Note: the PDK is modified. The flow below ran on IHP SG13G2 with a modified .lib file, in which the cells' delays, pin capacitances and power were randomly rescaled. The results are therefore not those of the original IHP SG13G2. The other PDK files (.lef, .gds, wire RC) are unchanged.

**src/rtl/fact_mul_acc.sv**
```systemverilog
// Purpose: running-product accumulator for the factorial datapath. It multiplies each accepted operand into the
//          current result with an iterative shift-add multiplier, one multiplier bit per cycle.
// Latency: result updates OPW cycles after the accept edge. Throughput is one operand every OPW+1 cycles.
// Backpressure: op_ready is low while a multiply is in flight, during clr, and during reset. Upstream holds its operand until accepted.
// Ports: clk/rst (synchronous, active-low); clr restarts the product; op_valid/op_data/op_last/op_ready form the
//        operand handshake; busy, result, res_valid and ovf report the product state.
module fact_mul_acc #(
    parameter int OPW  = 9,
    parameter int ACCW = 32
) (
    input  logic            clk,
    input  logic            rst,
    input  logic            clr,
    input  logic            op_valid,
    input  logic [OPW-1:0]  op_data,
    input  logic            op_last,
    output logic            op_ready,
    output logic            busy,
    output logic [ACCW-1:0] result,
    output logic            res_valid,
    output logic            ovf
);

    localparam int PW = ACCW + OPW;
    localparam int CW = (OPW > 1) ? $clog2(OPW) : 1;
    localparam logic [CW-1:0] LAST_BIT = CW'(OPW - 1);

    typedef enum logic {IDLE, MUL} state_t;

    state_t         state;
    logic [PW-1:0]  mcand;      // multiplicand, shifted left once per MUL cycle
    logic [OPW-1:0] mplier;     // multiplier, shifted right so bit 0 is always the current bit
    logic [PW-1:0]  partial;
    logic [PW-1:0]  partial_nxt;
    logic [CW-1:0]  bit_cnt;
    logic           last_q;

    assign op_ready = (state == IDLE) && !clr && rst;
    assign busy     = (state == MUL);

    // Shifting mcand each cycle is equivalent to adding (multiplicand << bit index).
    assign partial_nxt = partial + (mplier[0] ? mcand : '0);

    always_ff @(posedge clk) begin
        if (!rst) begin
            state     <= IDLE;
            result    <= ACCW'(1);
            res_valid <= 1'b0;
            ovf       <= 1'b0;
            bit_cnt   <= '0;
            last_q    <= 1'b0;
            mcand     <= '0;
            mplier    <= '0;
            partial   <= '0;
        end else if (clr) begin
            // Any in-flight multiply is dropped, and the product restarts at 1.
            state     <= IDLE;
            result    <= ACCW'(1);
            ovf       <= 1'b0;
            res_valid <= 1'b0;
            bit_cnt   <= '0;
        end else begin
            case (state)
                IDLE: begin
                    // op_ready is implied here: the state is IDLE, clr is low and rst is high.
                    if (op_valid) begin
                        mcand     <= PW'(result);
                        // 0! = 1, so a zero factor must leave the product unchanged.
                        mplier    <= (op_data == '0) ? OPW'(1) : op_data;
                        last_q    <= op_last;
                        partial   <= '0;
                        bit_cnt   <= '0;
                        res_valid <= 1'b0;
                        state     <= MUL;
                    end
                end
                MUL: begin
                    partial <= partial_nxt;
                    mcand   <= mcand << 1;
                    mplier  <= mplier >> 1;
                    bit_cnt <= bit_cnt + CW'(1);
                    if (bit_cnt == LAST_BIT) begin
                        result    <= partial_nxt[ACCW-1:0];
                        ovf       <= ovf | (|partial_nxt[PW-1:ACCW]);
                        res_valid <= last_q;
                        state     <= IDLE;
                    end
                end
                default: state <= IDLE;
            endcase
        end
    end

endmodule

```
**config.mk**
```make
export PLATFORM = ihp-sg13g2
export DESIGN_NAME = fact_mul_acc
export DESIGN_NICKNAME = d
export VERILOG_FILES = /design/src/rtl/fact_mul_acc.sv
export SDC_FILE = /design/constraint.sdc
export NUM_CORES = 1
export LEC_CHECK = 0
export BUFFER_PORTS_ARGS = -buffer_cell sg13g2_buf_2
export CAP_MARGIN = 20
export CORE_AREA = 20 20 280 257
export CTS_BUF_LIST = sg13g2_buf_2
export DETAILED_ROUTE_END_ITERATION = 10
export DIE_AREA = 0 0 300 277
export LIB_FILES = /design/modified/sg13g2_stdcell_typ_1p20V_25C.lib
export PLACE_DENSITY_LB_ADDON = 0.05
export SETUP_SLACK_MARGIN = 0.05
export SLEW_MARGIN = 20
export SYNTH_ARGS = -nofsm -noshare
export SYNTH_HDL_FRONTEND = slang
export SYNTH_SLANG_ARGS = --single-unit
export TNS_END_PERCENT = 1
```
**constraint.sdc**
```tcl
create_clock -name clk -period 4.85 [get_ports clk]
set_clock_uncertainty 0.15 [all_clocks]
set_input_delay 0.97 -clock clk [delete_from_list [all_inputs] [get_ports clk]]
set_output_delay 0.97 -clock clk [all_outputs]
set_load 0.01 [all_outputs]
```
**ihp-sg13g2_excerpts/config.mk**
```make
# Some lines of ihp-sg13g2/config.mk
# A value set with ?= is a default, which the design's own settings replace.
export DONT_USE_CELLS += \
sg13g2_lgcp_1 \
sg13g2_sighold \
sg13g2_slgcp_1 \
sg13g2_dfrbp_2
export MIN_ROUTING_LAYER    ?= Metal2
export MAX_ROUTING_LAYER    ?= Metal5
```
**ihp-sg13g2_excerpts/tech.lef**
```lef
# Some lines of ihp-sg13g2/lef/sg13g2_tech.lef
LAYER Metal1
  TYPE ROUTING ;
  DIRECTION HORIZONTAL ;
  PITCH 0.42 ;
  WIDTH 0.16 ;
END Metal1
LAYER Metal2
  TYPE ROUTING ;
  DIRECTION VERTICAL ;
  PITCH 0.48 ;
  WIDTH 0.20 ;
END Metal2
LAYER Metal3
  TYPE ROUTING ;
  DIRECTION HORIZONTAL ;
  PITCH 0.42 ;
  WIDTH 0.20 ;
END Metal3
LAYER Metal4
  TYPE ROUTING ;
  DIRECTION VERTICAL ;
  PITCH 0.48 ;
  WIDTH 0.20 ;
END Metal4
LAYER Metal5
  TYPE ROUTING ;
  DIRECTION HORIZONTAL ;
  PITCH 0.42 ;
  WIDTH 0.20 ;
END Metal5
# Some lines of ihp-sg13g2/lef/sg13g2_stdcell.lef
SITE CoreSite
  CLASS CORE ;
  SIZE 0.48 BY 3.78 ;
END CoreSite
```
**ihp-sg13g2_excerpts/setRC.tcl**
```tcl
# Some lines of ihp-sg13g2/setRC.tcl
# kohm/um and pF/um, for estimates until the routed wires are extracted.
set_layer_rc -layer Metal2 -resistance 2.53519E-03 -capacitance 1.69121E-04
set_layer_rc -layer Metal3 -resistance 1.54329E-03 -capacitance 1.82832E-04
set_layer_rc -layer Metal4 -resistance 6.31424E-04 -capacitance 1.66454E-04
set_layer_rc -layer Metal5 -resistance 6.84051E-04 -capacitance 8.57431E-05
set_wire_rc -signal -resistance 2.07259E-03 -capacitance 1.73072E-04
set_wire_rc -clock -resistance 2.48603E-03 -capacitance 1.44812E-04
```
**ihp-sg13g2_excerpts/modified/cells.lib**
```liberty
/* modified .lib: these are not the original PDK's values */
/* Excerpt of the modified library that the flow read. It holds, for a selection of cell families,
   the type with the most total area after synthesis. It also covers part of the worst setup path
   after layout. Some of that path's arcs have their delay table, with only the index points near
   the path's slews and loads. Of an arc's conditions, only those that set its delay on the path are
   kept. The other tables are samples, cut to their first index points. Everything else is left out.
   */
/* /design/modified/sg13g2_stdcell_typ_1p20V_25C.lib (modified) */
library (sg13g2_stdcell_typ_1p20V_25C) {
  delay_model : table_lookup;
  capacitive_load_unit (1,pf);
  leakage_power_unit : "1pW";
  time_unit : "1ns";
  voltage_unit : "1V";
  nom_voltage : 1.2;
  power_lut_template (POWER_7x7ds1) {
    variable_1 : input_transition_time;
    variable_2 : total_output_net_capacitance;
  }
  lu_table_template (TIMING_DELAY_7x7ds1) {
    variable_1 : input_net_transition;
    variable_2 : total_output_net_capacitance;
  }
  power_lut_template (passive_POWER_7x1ds1) {
    variable_1 : input_transition_time;
  }
  cell (sg13g2_a221oi_1) {
    area : 14.5152;
    pin (Y) {
      direction : "output";
      function : "!((A1*A2)+(B1*B2)+C1)";
      max_capacitance : 0.3;
      timing () {
        related_pin : "B2";
        timing_sense : negative_unate;
        timing_type : combinational;
        when : "(A1 * !A2 * B1 * !C1)";
        cell_fall (TIMING_DELAY_7x7ds1) {
          index_1 ("0.0966, 0.174, 0.3294, 0.6408");
          index_2 ("0.001, 0.0234");
          values ( \
            "0.0752064, 0.171193", \
            "0.0943995, 0.201842", \
            "0.121612, 0.252609", \
            "0.159236, 0.332748" \
          );
        }
      }
    }
    pin (A1) {
      direction : "input";
      capacitance : 0.00296655;
    }
    pin (A2) {
      direction : "input";
      capacitance : 0.00300247;
    }
    pin (B1) {
      direction : "input";
      capacitance : 0.00292453;
    }
    pin (B2) {
      direction : "input";
      capacitance : 0.00302059;
    }
    pin (C1) {
      direction : "input";
      capacitance : 0.0028559;
    }
  }
  cell (sg13g2_a22oi_1) {
    area : 10.8486;
    cell_leakage_power : 199.966;
    pin (Y) {
      direction : "output";
      function : "!((A1*A2)+(B1*B2))";
      max_capacitance : 0.3;
    }
    pin (A1) {
      direction : "input";
      capacitance : 0.00310361;
    }
    pin (A2) {
      direction : "input";
      capacitance : 0.00309569;
    }
    pin (B1) {
      direction : "input";
      capacitance : 0.00303787;
    }
    pin (B2) {
      direction : "input";
      capacitance : 0.00301539;
    }
  }
  cell (sg13g2_and2_1) {
    area : 9.072;
    cell_leakage_power : 188.526;
    pin (X) {
      direction : "output";
      function : "(A*B)";
      max_capacitance : 0.3;
    }
    pin (A) {
      direction : "input";
      capacitance : 0.00223745;
    }
    pin (B) {
      direction : "input";
      capacitance : 0.00223179;
    }
  }
  cell (sg13g2_and3_1) {
    area : 12.7008;
    pin (X) {
      direction : "output";
      function : "(A*B*C)";
      max_capacitance : 0.3;
      timing () {
        related_pin : "A";
        timing_sense : positive_unate;
        timing_type : combinational;
        cell_fall (TIMING_DELAY_7x7ds1) {
          index_1 ("0.0966, 0.174, 0.3294");
          index_2 ("0.0234, 0.039");
          values ( \
            "0.224179, 0.275429", \
            "0.259102, 0.310541", \
            "0.310504, 0.362083" \
          );
        }
      }
    }
    pin (A) {
      direction : "input";
      capacitance : 0.00223143;
    }
    pin (B) {
      direction : "input";
      capacitance : 0.00221268;
    }
    pin (C) {
      direction : "input";
      capacitance : 0.00221978;
    }
  }
  cell (sg13g2_buf_1) {
    area : 7.2576;
    cell_leakage_power : 113.627;
    pin (X) {
      direction : "output";
      function : "A";
      max_capacitance : 0.3;
      timing () {
        related_pin : "A";
        timing_sense : positive_unate;
        timing_type : combinational;
        cell_rise (TIMING_DELAY_7x7ds1) {
          index_1 ("0.0966, 0.174, 0.3294, 0.6408");
          index_2 ("0.0234, 0.039, 0.0648");
          values ( \
            "0.217873, 0.281598, 0.386447", \
            "0.249337, 0.312941, 0.417967", \
            "0.295948, 0.359432, 0.463984", \
            "0.363552, 0.426491, 0.53091" \
          );
        }
      }
    }
    pin (A) {
      direction : "input";
      capacitance : 0.00285187;
    }
  }
  cell (sg13g2_dfrbpq_1) {
    area : 48.9888;
    cell_leakage_power : 495.201;
    pin (Q) {
      direction : "output";
      function : "IQ";
      max_capacitance : 0.3;
      timing () {
        related_pin : "CLK";
        timing_sense : non_unate;
        timing_type : rising_edge;
        cell_rise (TIMING_DELAY_7x7ds1) {
          index_1 ("0.0186, 0.0966");
          index_2 ("0.001, 0.0234, 0.039");
          values ( \
            "0.164128, 0.232634, 0.278116", \
            "0.203577, 0.272687, 0.318291" \
          );
        }
      }
    }
    pin (CLK) {
      direction : "input";
      capacitance : 0.00240962;
      internal_power () {
        rise_power (passive_POWER_7x1ds1) {
          index_1 ("0.0186, 0.0966");
          values ( \
            "0.0143608, 0.0138587" \
          );
        }
      }
    }
    pin (D) {
      direction : "input";
      capacitance : 0.00123507;
    }
    pin (RESET_B) {
      direction : "input";
      capacitance : 0.00442539;
    }
    ff (IQ,IQN) {
      clear : "RESET_B'";
      clocked_on : "CLK";
      next_state : "D";
    }
  }
  cell (sg13g2_inv_1) {
    area : 5.4432;
    cell_leakage_power : 52.9227;
    pin (Y) {
      direction : "output";
      function : "!(A)";
      max_capacitance : 0.3;
      timing () {
        related_pin : "A";
        timing_sense : negative_unate;
        timing_type : combinational;
        cell_rise (TIMING_DELAY_7x7ds1) {
          index_1 ("0.0186, 0.0966, 0.174");
          index_2 ("0.001, 0.0234, 0.039");
          values ( \
            "0.0269398, 0.111215, 0.167859", \
            "0.0521818, 0.166866, 0.225768", \
            "0.0647917, 0.210949, 0.27672" \
          );
        }
      }
    }
    pin (A) {
      direction : "input";
      capacitance : 0.00252336;
    }
  }
  cell (sg13g2_mux2_1) {
    area : 18.144;
    cell_leakage_power : 362.118;
    pin (X) {
      direction : "output";
      function : "(!S*A0)+(S*A1)";
      max_capacitance : 0.3;
      timing () {
        related_pin : "A0";
        timing_sense : positive_unate;
        timing_type : combinational;
        cell_rise (TIMING_DELAY_7x7ds1) {
          index_1 ("0.0186, 0.0966");
          index_2 ("0.001, 0.0234, 0.039");
          values ( \
            "0.0832059, 0.157582, 0.204333", \
            "0.120608, 0.195335, 0.242187" \
          );
        }
      }
    }
    pin (A0) {
      direction : "input";
      capacitance : 0.00239127;
    }
    pin (A1) {
      direction : "input";
      capacitance : 0.00248076;
    }
    pin (S) {
      direction : "input";
      capacitance : 0.00434327;
    }
  }
  cell (sg13g2_nand2_1) {
    area : 7.2576;
    cell_leakage_power : 116.994;
    pin (Y) {
      direction : "output";
      function : "!(A*B)";
      max_capacitance : 0.3;
      timing () {
        related_pin : "A";
        timing_sense : negative_unate;
        timing_type : combinational;
        cell_rise (TIMING_DELAY_7x7ds1) {
          index_1 ("0.0186, 0.0966, 0.174");
          index_2 ("0.001, 0.0234, 0.039");
          values ( \
            "0.0313508, 0.119867, 0.179532", \
            "0.0603137, 0.178728, 0.240522", \
            "0.0747674, 0.225365, 0.294539" \
          );
        }
      }
    }
    pin (A) {
      direction : "input";
      capacitance : 0.0032611;
    }
    pin (B) {
      direction : "input";
      capacitance : 0.00336528;
    }
  }
  cell (sg13g2_nor2_1) {
    area : 7.2576;
    cell_leakage_power : 137.653;
    pin (Y) {
      direction : "output";
      function : "!(A+B)";
      max_capacitance : 0.3;
      internal_power () {
        related_pin : "B";
        rise_power (POWER_7x7ds1) {
          index_1 ("0.0186, 0.0966");
          index_2 ("0.001, 0.0234, 0.039");
          values ( \
            "0.00339231, 0.0040268, 0.00403061", \
            "0.00326562, 0.00364214, 0.00369608" \
          );
        }
      }
    }
    pin (A) {
      direction : "input";
      capacitance : 0.00307109;
    }
    pin (B) {
      direction : "input";
      capacitance : 0.00294825;
    }
  }
  cell (sg13g2_nor3_2) {
    area : 16.3296;
    pin (Y) {
      direction : "output";
      function : "!(A+B+C)";
      max_capacitance : 0.6;
      timing () {
        related_pin : "A";
        timing_sense : negative_unate;
        timing_type : combinational;
        cell_rise (TIMING_DELAY_7x7ds1) {
          index_1 ("0.0186, 0.0966, 0.174");
          index_2 ("0.001, 0.0468");
          values ( \
            "0.104731, 0.41177", \
            "0.142336, 0.452807", \
            "0.164662, 0.485412" \
          );
        }
      }
    }
    pin (A) {
      direction : "input";
      capacitance : 0.00581729;
    }
    pin (B) {
      direction : "input";
      capacitance : 0.00580932;
    }
    pin (C) {
      direction : "input";
      capacitance : 0.00562757;
    }
  }
  cell (sg13g2_o21ai_1) {
    area : 9.072;
    cell_leakage_power : 162.099;
    pin (Y) {
      direction : "output";
      function : "!((A1+A2)*B1)";
      max_capacitance : 0.3;
      timing () {
        related_pin : "A1";
        timing_sense : negative_unate;
        timing_type : combinational;
        cell_rise (TIMING_DELAY_7x7ds1) {
          index_1 ("0.174, 0.3294");
          index_2 ("0.001, 0.0234");
          values ( \
            "0.142355, 0.354706", \
            "0.175225, 0.418151" \
          );
        }
      }
      internal_power () {
        related_pin : "B1";
        rise_power (POWER_7x7ds1) {
          index_1 ("0.0186, 0.0966, 0.174");
          index_2 ("0.001, 0.0234");
          values ( \
            "0.00184697, 0.00240706", \
            "0.00167971, 0.00214965", \
            "0.00184142, 0.00199189" \
          );
        }
      }
    }
    pin (A1) {
      direction : "input";
      capacitance : 0.00306811;
    }
    pin (A2) {
      direction : "input";
      capacitance : 0.00303995;
    }
    pin (B1) {
      direction : "input";
      capacitance : 0.00292076;
    }
  }
  cell (sg13g2_or2_1) {
    area : 9.072;
    cell_leakage_power : 143.619;
    pin (X) {
      direction : "output";
      function : "(A+B)";
      max_capacitance : 0.3;
      timing () {
        related_pin : "A";
        timing_sense : positive_unate;
        timing_type : combinational;
        cell_rise (TIMING_DELAY_7x7ds1) {
          index_1 ("0.0186, 0.0966, 0.174");
          index_2 ("0.001, 0.0234");
          values ( \
            "0.0766587, 0.166384", \
            "0.127201, 0.217638", \
            "0.159796, 0.251415" \
          );
        }
      }
    }
    pin (A) {
      direction : "input";
      capacitance : 0.00244406;
    }
    pin (B) {
      direction : "input";
      capacitance : 0.00227415;
    }
  }
  cell (sg13g2_tiehi) {
    area : 7.2576;
    cell_leakage_power : 59.8081;
    pin (L_HI) {
      direction : "output";
      function : "1";
    }
  }
  cell (sg13g2_xnor2_1) {
    area : 14.5152;
    cell_leakage_power : 222.034;
    pin (Y) {
      direction : "output";
      function : "!(A^B)";
      max_capacitance : 0.3;
      timing () {
        related_pin : "B";
        timing_sense : non_unate;
        timing_type : combinational;
        cell_fall (TIMING_DELAY_7x7ds1) {
          index_1 ("0.0966, 0.174");
          index_2 ("0.001, 0.0234, 0.039");
          values ( \
            "0.06618, 0.170096, 0.233683", \
            "0.0816564, 0.200588, 0.267127" \
          );
        }
      }
    }
    pin (A) {
      direction : "input";
      capacitance : 0.00646506;
    }
    pin (B) {
      direction : "input";
      capacitance : 0.00585156;
    }
  }
}
```
The following results are with the modified .lib, not the original.
# Word level (Yosys, flattened, before mapping)
# Index checks and enable logic that the tools add are counted.
# totals
ff_bits,131
input_bits,14
out_inout_bits,36
word_cells,44
# op_classes
addsub,2
eq_ne,3
n_mux,16
bitwise,4
reduce_logical,10
# ops
op,count
case mux 41 bit (2 select lines),2
two-way mux 41 bit,3
adder 41 bit,1
two-way mux 9 bit,2
case mux 9 bit (2 select lines),1
zero test 9 bit,1
OR reduction 9 bit,1
case mux 4 bit (2 select lines),1
AND reduction 2 bit,3
"adder 4 x 1 -> 4 bit, second input constant",1
"== test 4 bit, second input constant",1
two-way mux 1 bit,4
two-way mux 4 bit,1
case mux 1 bit (2 select lines),2
inverter 1 bit,3
AND reduction 3 bit,1
logical AND 1 bit,2
"inequality test 2 x 1 -> 1 bit, second input constant",1
"inequality test 2 bit, second input constant",1
OR reduction 2 bit,1
zero test 1 bit,1
OR 1 bit,1

# Logic depth before layout (Yosys ltp)
# depth
ltp_word,4
ltp_mapped,18
ltp_nobuf,15

# Worst setup path before layout
# Ideal clock, no wire load.
# synth_timing
path_type,register -> register
from,register mplier[0]
to,register ovf
setup_time_ps,145
arrival_time_ps,2843
required_ps,4555
path_slack_ps,1713
path_stages_with_launch,17
n_path_buf,1
synth_period_minus_slack_ps,3137
cell_sequence,dfrbpq_1 > buf_8 > o21ai_1 > a221oi_1 > nand4_1 > and3_1 > nor4_2 > a221oi_1 > o21ai_1 > a221oi_1 > nand2_1 > xor2_1 > xnor2_1 > nor4_1 > nand4_1 > nor4_1 > a221oi_1
# synth_between
elab_chain_len,4
# synth_rtl
item,line_no,text
"start, declared",32,logic [OPW-1:0] mplier;
"start signal, assigned",69,mplier <= (op_data == '0) ? OPW'(1) : op_data;
"start signal, assigned",80,mplier <= mplier >> 1;
two-way mux 41 bit,42,assign partial_nxt = partial + (mplier[0] ? mcand : '0);
adder 41 bit,42,
OR reduction 9 bit,84,ovf <= ovf | (|partial_nxt[PW-1:ACCW]);
OR 1 bit,84,
"end signal, assigned",84,
"end, declared",21,output logic ovf
# No other way between the ends.
# A chain may end at the register's enable or synchronous reset.

# Worst setup path in the final report
# Ends and elaborated chain as after synthesis.

# Cells and area after synthesis, for the excerpt's cell types
# synth_cells_by_type
lib_cell,count,total_area_um2
dfrbpq_1,131,6417.5
nor2_1,224,1625.7
o21ai_1,126,1143.1
nand2_1,136,987.0
a22oi_1,79,857.0
buf_1,93,675.0
xnor2_1,46,667.7
mux2_1,36,653.2
and2_1,29,263.1
a221oi_1,15,217.7
inv_1,28,152.4
and3_1,11,139.7
or2_1,13,117.9
nor3_2,1,16.3
tiehi,1,7.3
other types (16),393,4057.0
total,1362,17997.7

# Cell delays on the worst setup path of the routed design
# With extracted wires. A load is pins plus wire; the timer also models wire resistance, so a delay can differ from the table's value at that load.
# layout_launch
path_type,register -> register
launch_clk_at_ns,0.7481
# layout_path_arcs
lib_cell,arc,edges,wire_delay_in_ns,input_transition_ns,fanout,output_load_pF,cell_delay_ns
dfrbpq_1,CLK -> Q,rise -> rise,0.0000,0.0930,7,0.0358,0.3069
buf_1,A -> X,rise -> rise,0.0004,0.1581,7,0.0277,0.2602
buf_1,A -> X,rise -> rise,0.0004,0.1743,6,0.0259,0.2594
a21oi_1,A1 -> Y,rise -> fall,0.0002,0.1640,1,0.0079,0.1155
nor3_2,A -> Y,fall -> rise,0.0001,0.0807,2,0.0085,0.1851
nand4_1,C -> Y,rise -> fall,0.0001,0.1368,3,0.0115,0.2783
and3_1,A -> X,fall -> fall,0.0002,0.2356,2,0.0256,0.2863
nor4_2,C -> Y,fall -> rise,0.0007,0.1287,2,0.0205,0.3622
a221oi_1,B1 -> Y,rise -> fall,0.0007,0.3776,3,0.0219,0.2652
o21ai_1,A1 -> Y,fall -> rise,0.0006,0.2107,3,0.0198,0.3338
o21ai_1,B1 -> Y,rise -> fall,0.0004,0.2927,3,0.0126,0.1985
nand2_1,A -> Y,fall -> rise,0.0000,0.1613,1,0.0097,0.1289
xor2_1,A -> X,rise -> rise,0.0002,0.1010,3,0.0142,0.1844
xnor2_1,B -> Y,rise -> fall,0.0001,0.1423,1,0.0052,0.0962
nor4_1,D -> Y,fall -> rise,0.0000,0.0558,1,0.0060,0.2139
nand4_1,D -> Y,rise -> fall,0.0001,0.3248,1,0.0083,0.2994
nor4_1,D -> Y,fall -> rise,0.0001,0.1934,1,0.0035,0.2246
a221oi_1,B2 -> Y,rise -> fall,0.0000,0.2152,1,0.0024,0.1088
# layout_capture
arrival_time_ns,4.8603
required_ns,5.3142
path_slack_ns,0.4538

The following results are with the modified .lib, not the original.
==> flow_summary.yaml <==
clock_tree:
  cts_sinks: 131
  cts_tree: "done"
  cts_hold_buf: 0
  clk_pin_slew_ns: 0.09
  cts_buffers: 49
  cts_setup_buffers: 0
  h-tree-depth: 5
  clock_latency_ns: 0.77
  root_buffer: "buf_2"
  clockBufferDepth: 3
  cts_resized: 0
critical_path:
  crit_fanout: 7
  critPathArrivalTime_ns: 4.86
  r2r_cells: 17
  startpoint_type: "flip-flop"
  reg2reg_from: "mplier[0]$_SDFFE_PN0P_"
  end_kind: "flip-flop"
  crit_required_ns: 5.31
  crit_type: "flip-flop to flip-flop"
  reg2reg_to: "ovf$_SDFFE_PP0P_"
  slowest_delay_ns: 0.36
  slowest_stage: "nor4_2"
  startpoint: "mplier[0]$_SDFFE_PN0P_"
  rrSetupSlack_ns: 0.45
  endpoint: "ovf$_SDFFE_PP0P_"
  path_cells: "buf_1 -> buf_1 -> a21oi_1 -> nor3_2 -> nand4_1 -> and3_1 -> nor4_2 -> a221oi_1 -> o21ai_1 -> o21ai_1 -> nand2_1 -> xor2_1 -> xnor2_1 -> nor4_1 -> nand4_1 -> nor4_1 -> a221oi_1"
timing:
  drv_fanout: 1
  slew_headroom: 0.640
  timing.setup.tns_ns: 0
  setup_slack_ns: 0.454
  worst_pin_slew_ns: 0.903
  setup_violations: 0
  maxSlewViolCount: 0
  hold_viol: 0
  fin_hold_ws_ns: 0.194
  rsz0062_at_grt: "no"
  period_share: 0.906
  clock.fmax_ghz: 0.227
  fin_crit_ns: 4.40
grt:
  grt_max_degree: 17
  grt_usage: 0.0686
  grt_overflow: 0
  antenna_found_initial: 1
  grt_first_pass_wirelength_mm: 66.7
  grt_pass1_vias: 9894
final_layout:
  area_delta_synth_final_pct: 9.91
  diodes: 0
  postLayoutCellArea_sq_um: 19800
  finalNonFillerCells: 1609
  final_common_cell: "nor2_1"
  drive_above_1_share: 0.0646
  layout.nets: 1622
  fill_cells: 4129
  layout_common_cells: "nor2_1 (224), buf_1 (153), nand2_1 (136)"
routing:
  wl_mm: 43.5
  vias_per_cell: 5.92
  route.metal3.wl_mm: 21.0
  drt_iter0_markers: 369
  drc: 0
  routed-wl-metal4_um: 439
  firstDrtPassIters: 4
  ant_nets: 0
  post_drt_wl_per_cell_um: 27.1
  wl_metal2_mm: 22.1
  vias: 9518
hold_path:
  hold_class: "flip-flop to flip-flop"
floorplanning:
  nWellTaps: 0
  floorplan.rows: 61
  initial_utilization: 0.301
  boundaryPins: 50
  core_area_sq_um: 59900
  die_height_um: 277
  die_w_um: 300
  dieArea_sq_um: 83100
yosys:
  syn-cell-area_sq_um: 18000
  ys_seq_elements: 131
  yosysWarnings: 1
  syn_inst: 1362
  synth.avg_cell_area_sq_um: 13.2
  yosysSeqAreaShare: 0.357
  ys_types: 31
placement:
  place_area_sq_um: 19300
  gp_congestion: 0.483
  dpl.hpwl_mm: 33.6
  io_buffers: 49
  dp_slack_ns: 0.504
  placed_cells: 1557
pwr:
  vdd_drop_max_mv: 3.04
  p_leak_nw: 2650
  powerDensity_nw_per_um2: 137
status:
  violations: "max-fanout violations"
  outcome: "finished with violations"
job:
  cap_violations: 0
worst min-delay path by stage:
stage | from | end | slack (ns) | cells past startpoint
global route | op_last | last_q$_SDFFE_PN0P_ | 0.17 | 3
floorplan | last_q$_SDFFE_PN0P_ | res_valid$_SDFFE_PP0P_ | 0.15 | 2
detailed placement | res_valid$_SDFFE_PP0P_ | res_valid$_SDFFE_PP0P_ | 0.18 | 2
CTS | res_valid$_SDFFE_PP0P_ | res_valid$_SDFFE_PP0P_ | 0.20 | 2
global placement | mcand[19]$_SDFFE_PN0P_ | mcand[19]$_SDFFE_PN0P_ | 0.18 | 2
finish | res_valid$_SDFFE_PP0P_ | res_valid$_SDFFE_PP0P_ | 0.19 | 2
Yosys cell counts, drive strengths merged:
master | count | area, sq um
nor2 | 224 | 1630
buf | 140 | 1210
nand2 | 136 | 987
dfrbpq | 131 | 6420
o21ai | 126 | 1140
a21oi | 88 | 798
a22oi | 79 | 857
nor3 | 74 | 679
xnor2 | 46 | 668
nand3 | 43 | 390
nor2b | 42 | 381
xor2 | 41 | 595
mux2 | 36 | 653
and2 | 29 | 263
inv | 28 | 152
a21o | 21 | 267
a221oi | 15 | 218
nor4 | 13 | 152
or2 | 13 | 118
and3 | 11 | 140
nand2b | 8 | 72.6
nand4 | 7 | 76.2
or3 | 6 | 78.0
nand3b | 4 | 50.8
tiehi | 1 | 7.26
metal layers:
layer	GRT usage	share of wire	vias up
Metal5	0	0.00032	-
Metal4	0	0.010	2
Metal3	0.121	0.48	99
Metal1	-	-	5091
Metal2	0.156	0.51	4326
critical path: cells and delay by family, from the launching register on:
family | cells | cell delay [ns]
AO/OA/AOI/OAI | 5 | 1.03
AND/OR/NAND/NOR | 8 | 1.98
buffers and inverters | 2 | 0.52
flip-flops | 1 | 0.31
XOR/XNOR | 2 | 0.28
stage by stage:
stage	power, mW	util
after floorplan	2.09	-
after global placement	2.14	0.323
after detailed placement	2.14	0.323
after CTS	2.73	0.330
after global routing	2.81	0.330
final	2.71	0.330
final cells by class:
cell class / count / area, sq um / area share
Tie cell: 131 / 951 / 0.0481
Inverter: 28 / 152 / 0.00770
Clock inverter: 3 / 16.3 / 0.000825
Multi-Input combinational cell: 1062 / 10200 / 0.516
Clock buffer: 49 / 445 / 0.0225
Timing Repair Buffer: 205 / 1590 / 0.0802
Sequential cell: 131 / 6420 / 0.324
kinds of logic (layout without fill, tap and decap cells):
| group | Yosys count | in the layout | share of synthesized area |
|---|---|---|---|
| xor+xnor | 87 | 87 | 0.0702 |
| buf+inv | 168 | 285 | 0.0756 |
| other cells | 1 | 131 | 0.000403 |
| compound gates | 329 | 329 | 0.182 |
| flops | 131 | 131 | 0.357 |
| simple gates | 610 | 610 | 0.279 |
| mux | 36 | 36 | 0.0363 |
registers in the layout (all words and copies together) (netlist names):
register	cells
last_q	1
partial	41
res_valid	1
mplier	9
busy	1
result	32
mcand	41
ovf	1
bit_cnt	4
power breakdown:
group / internal (mW) / switching, mW
Clock: 0.321 / 0.300
Combinational: 0.0701 / 0.102
Sequential: 1.90 / 0.0167
Note: power is estimated with default switching activity, not from simulation.
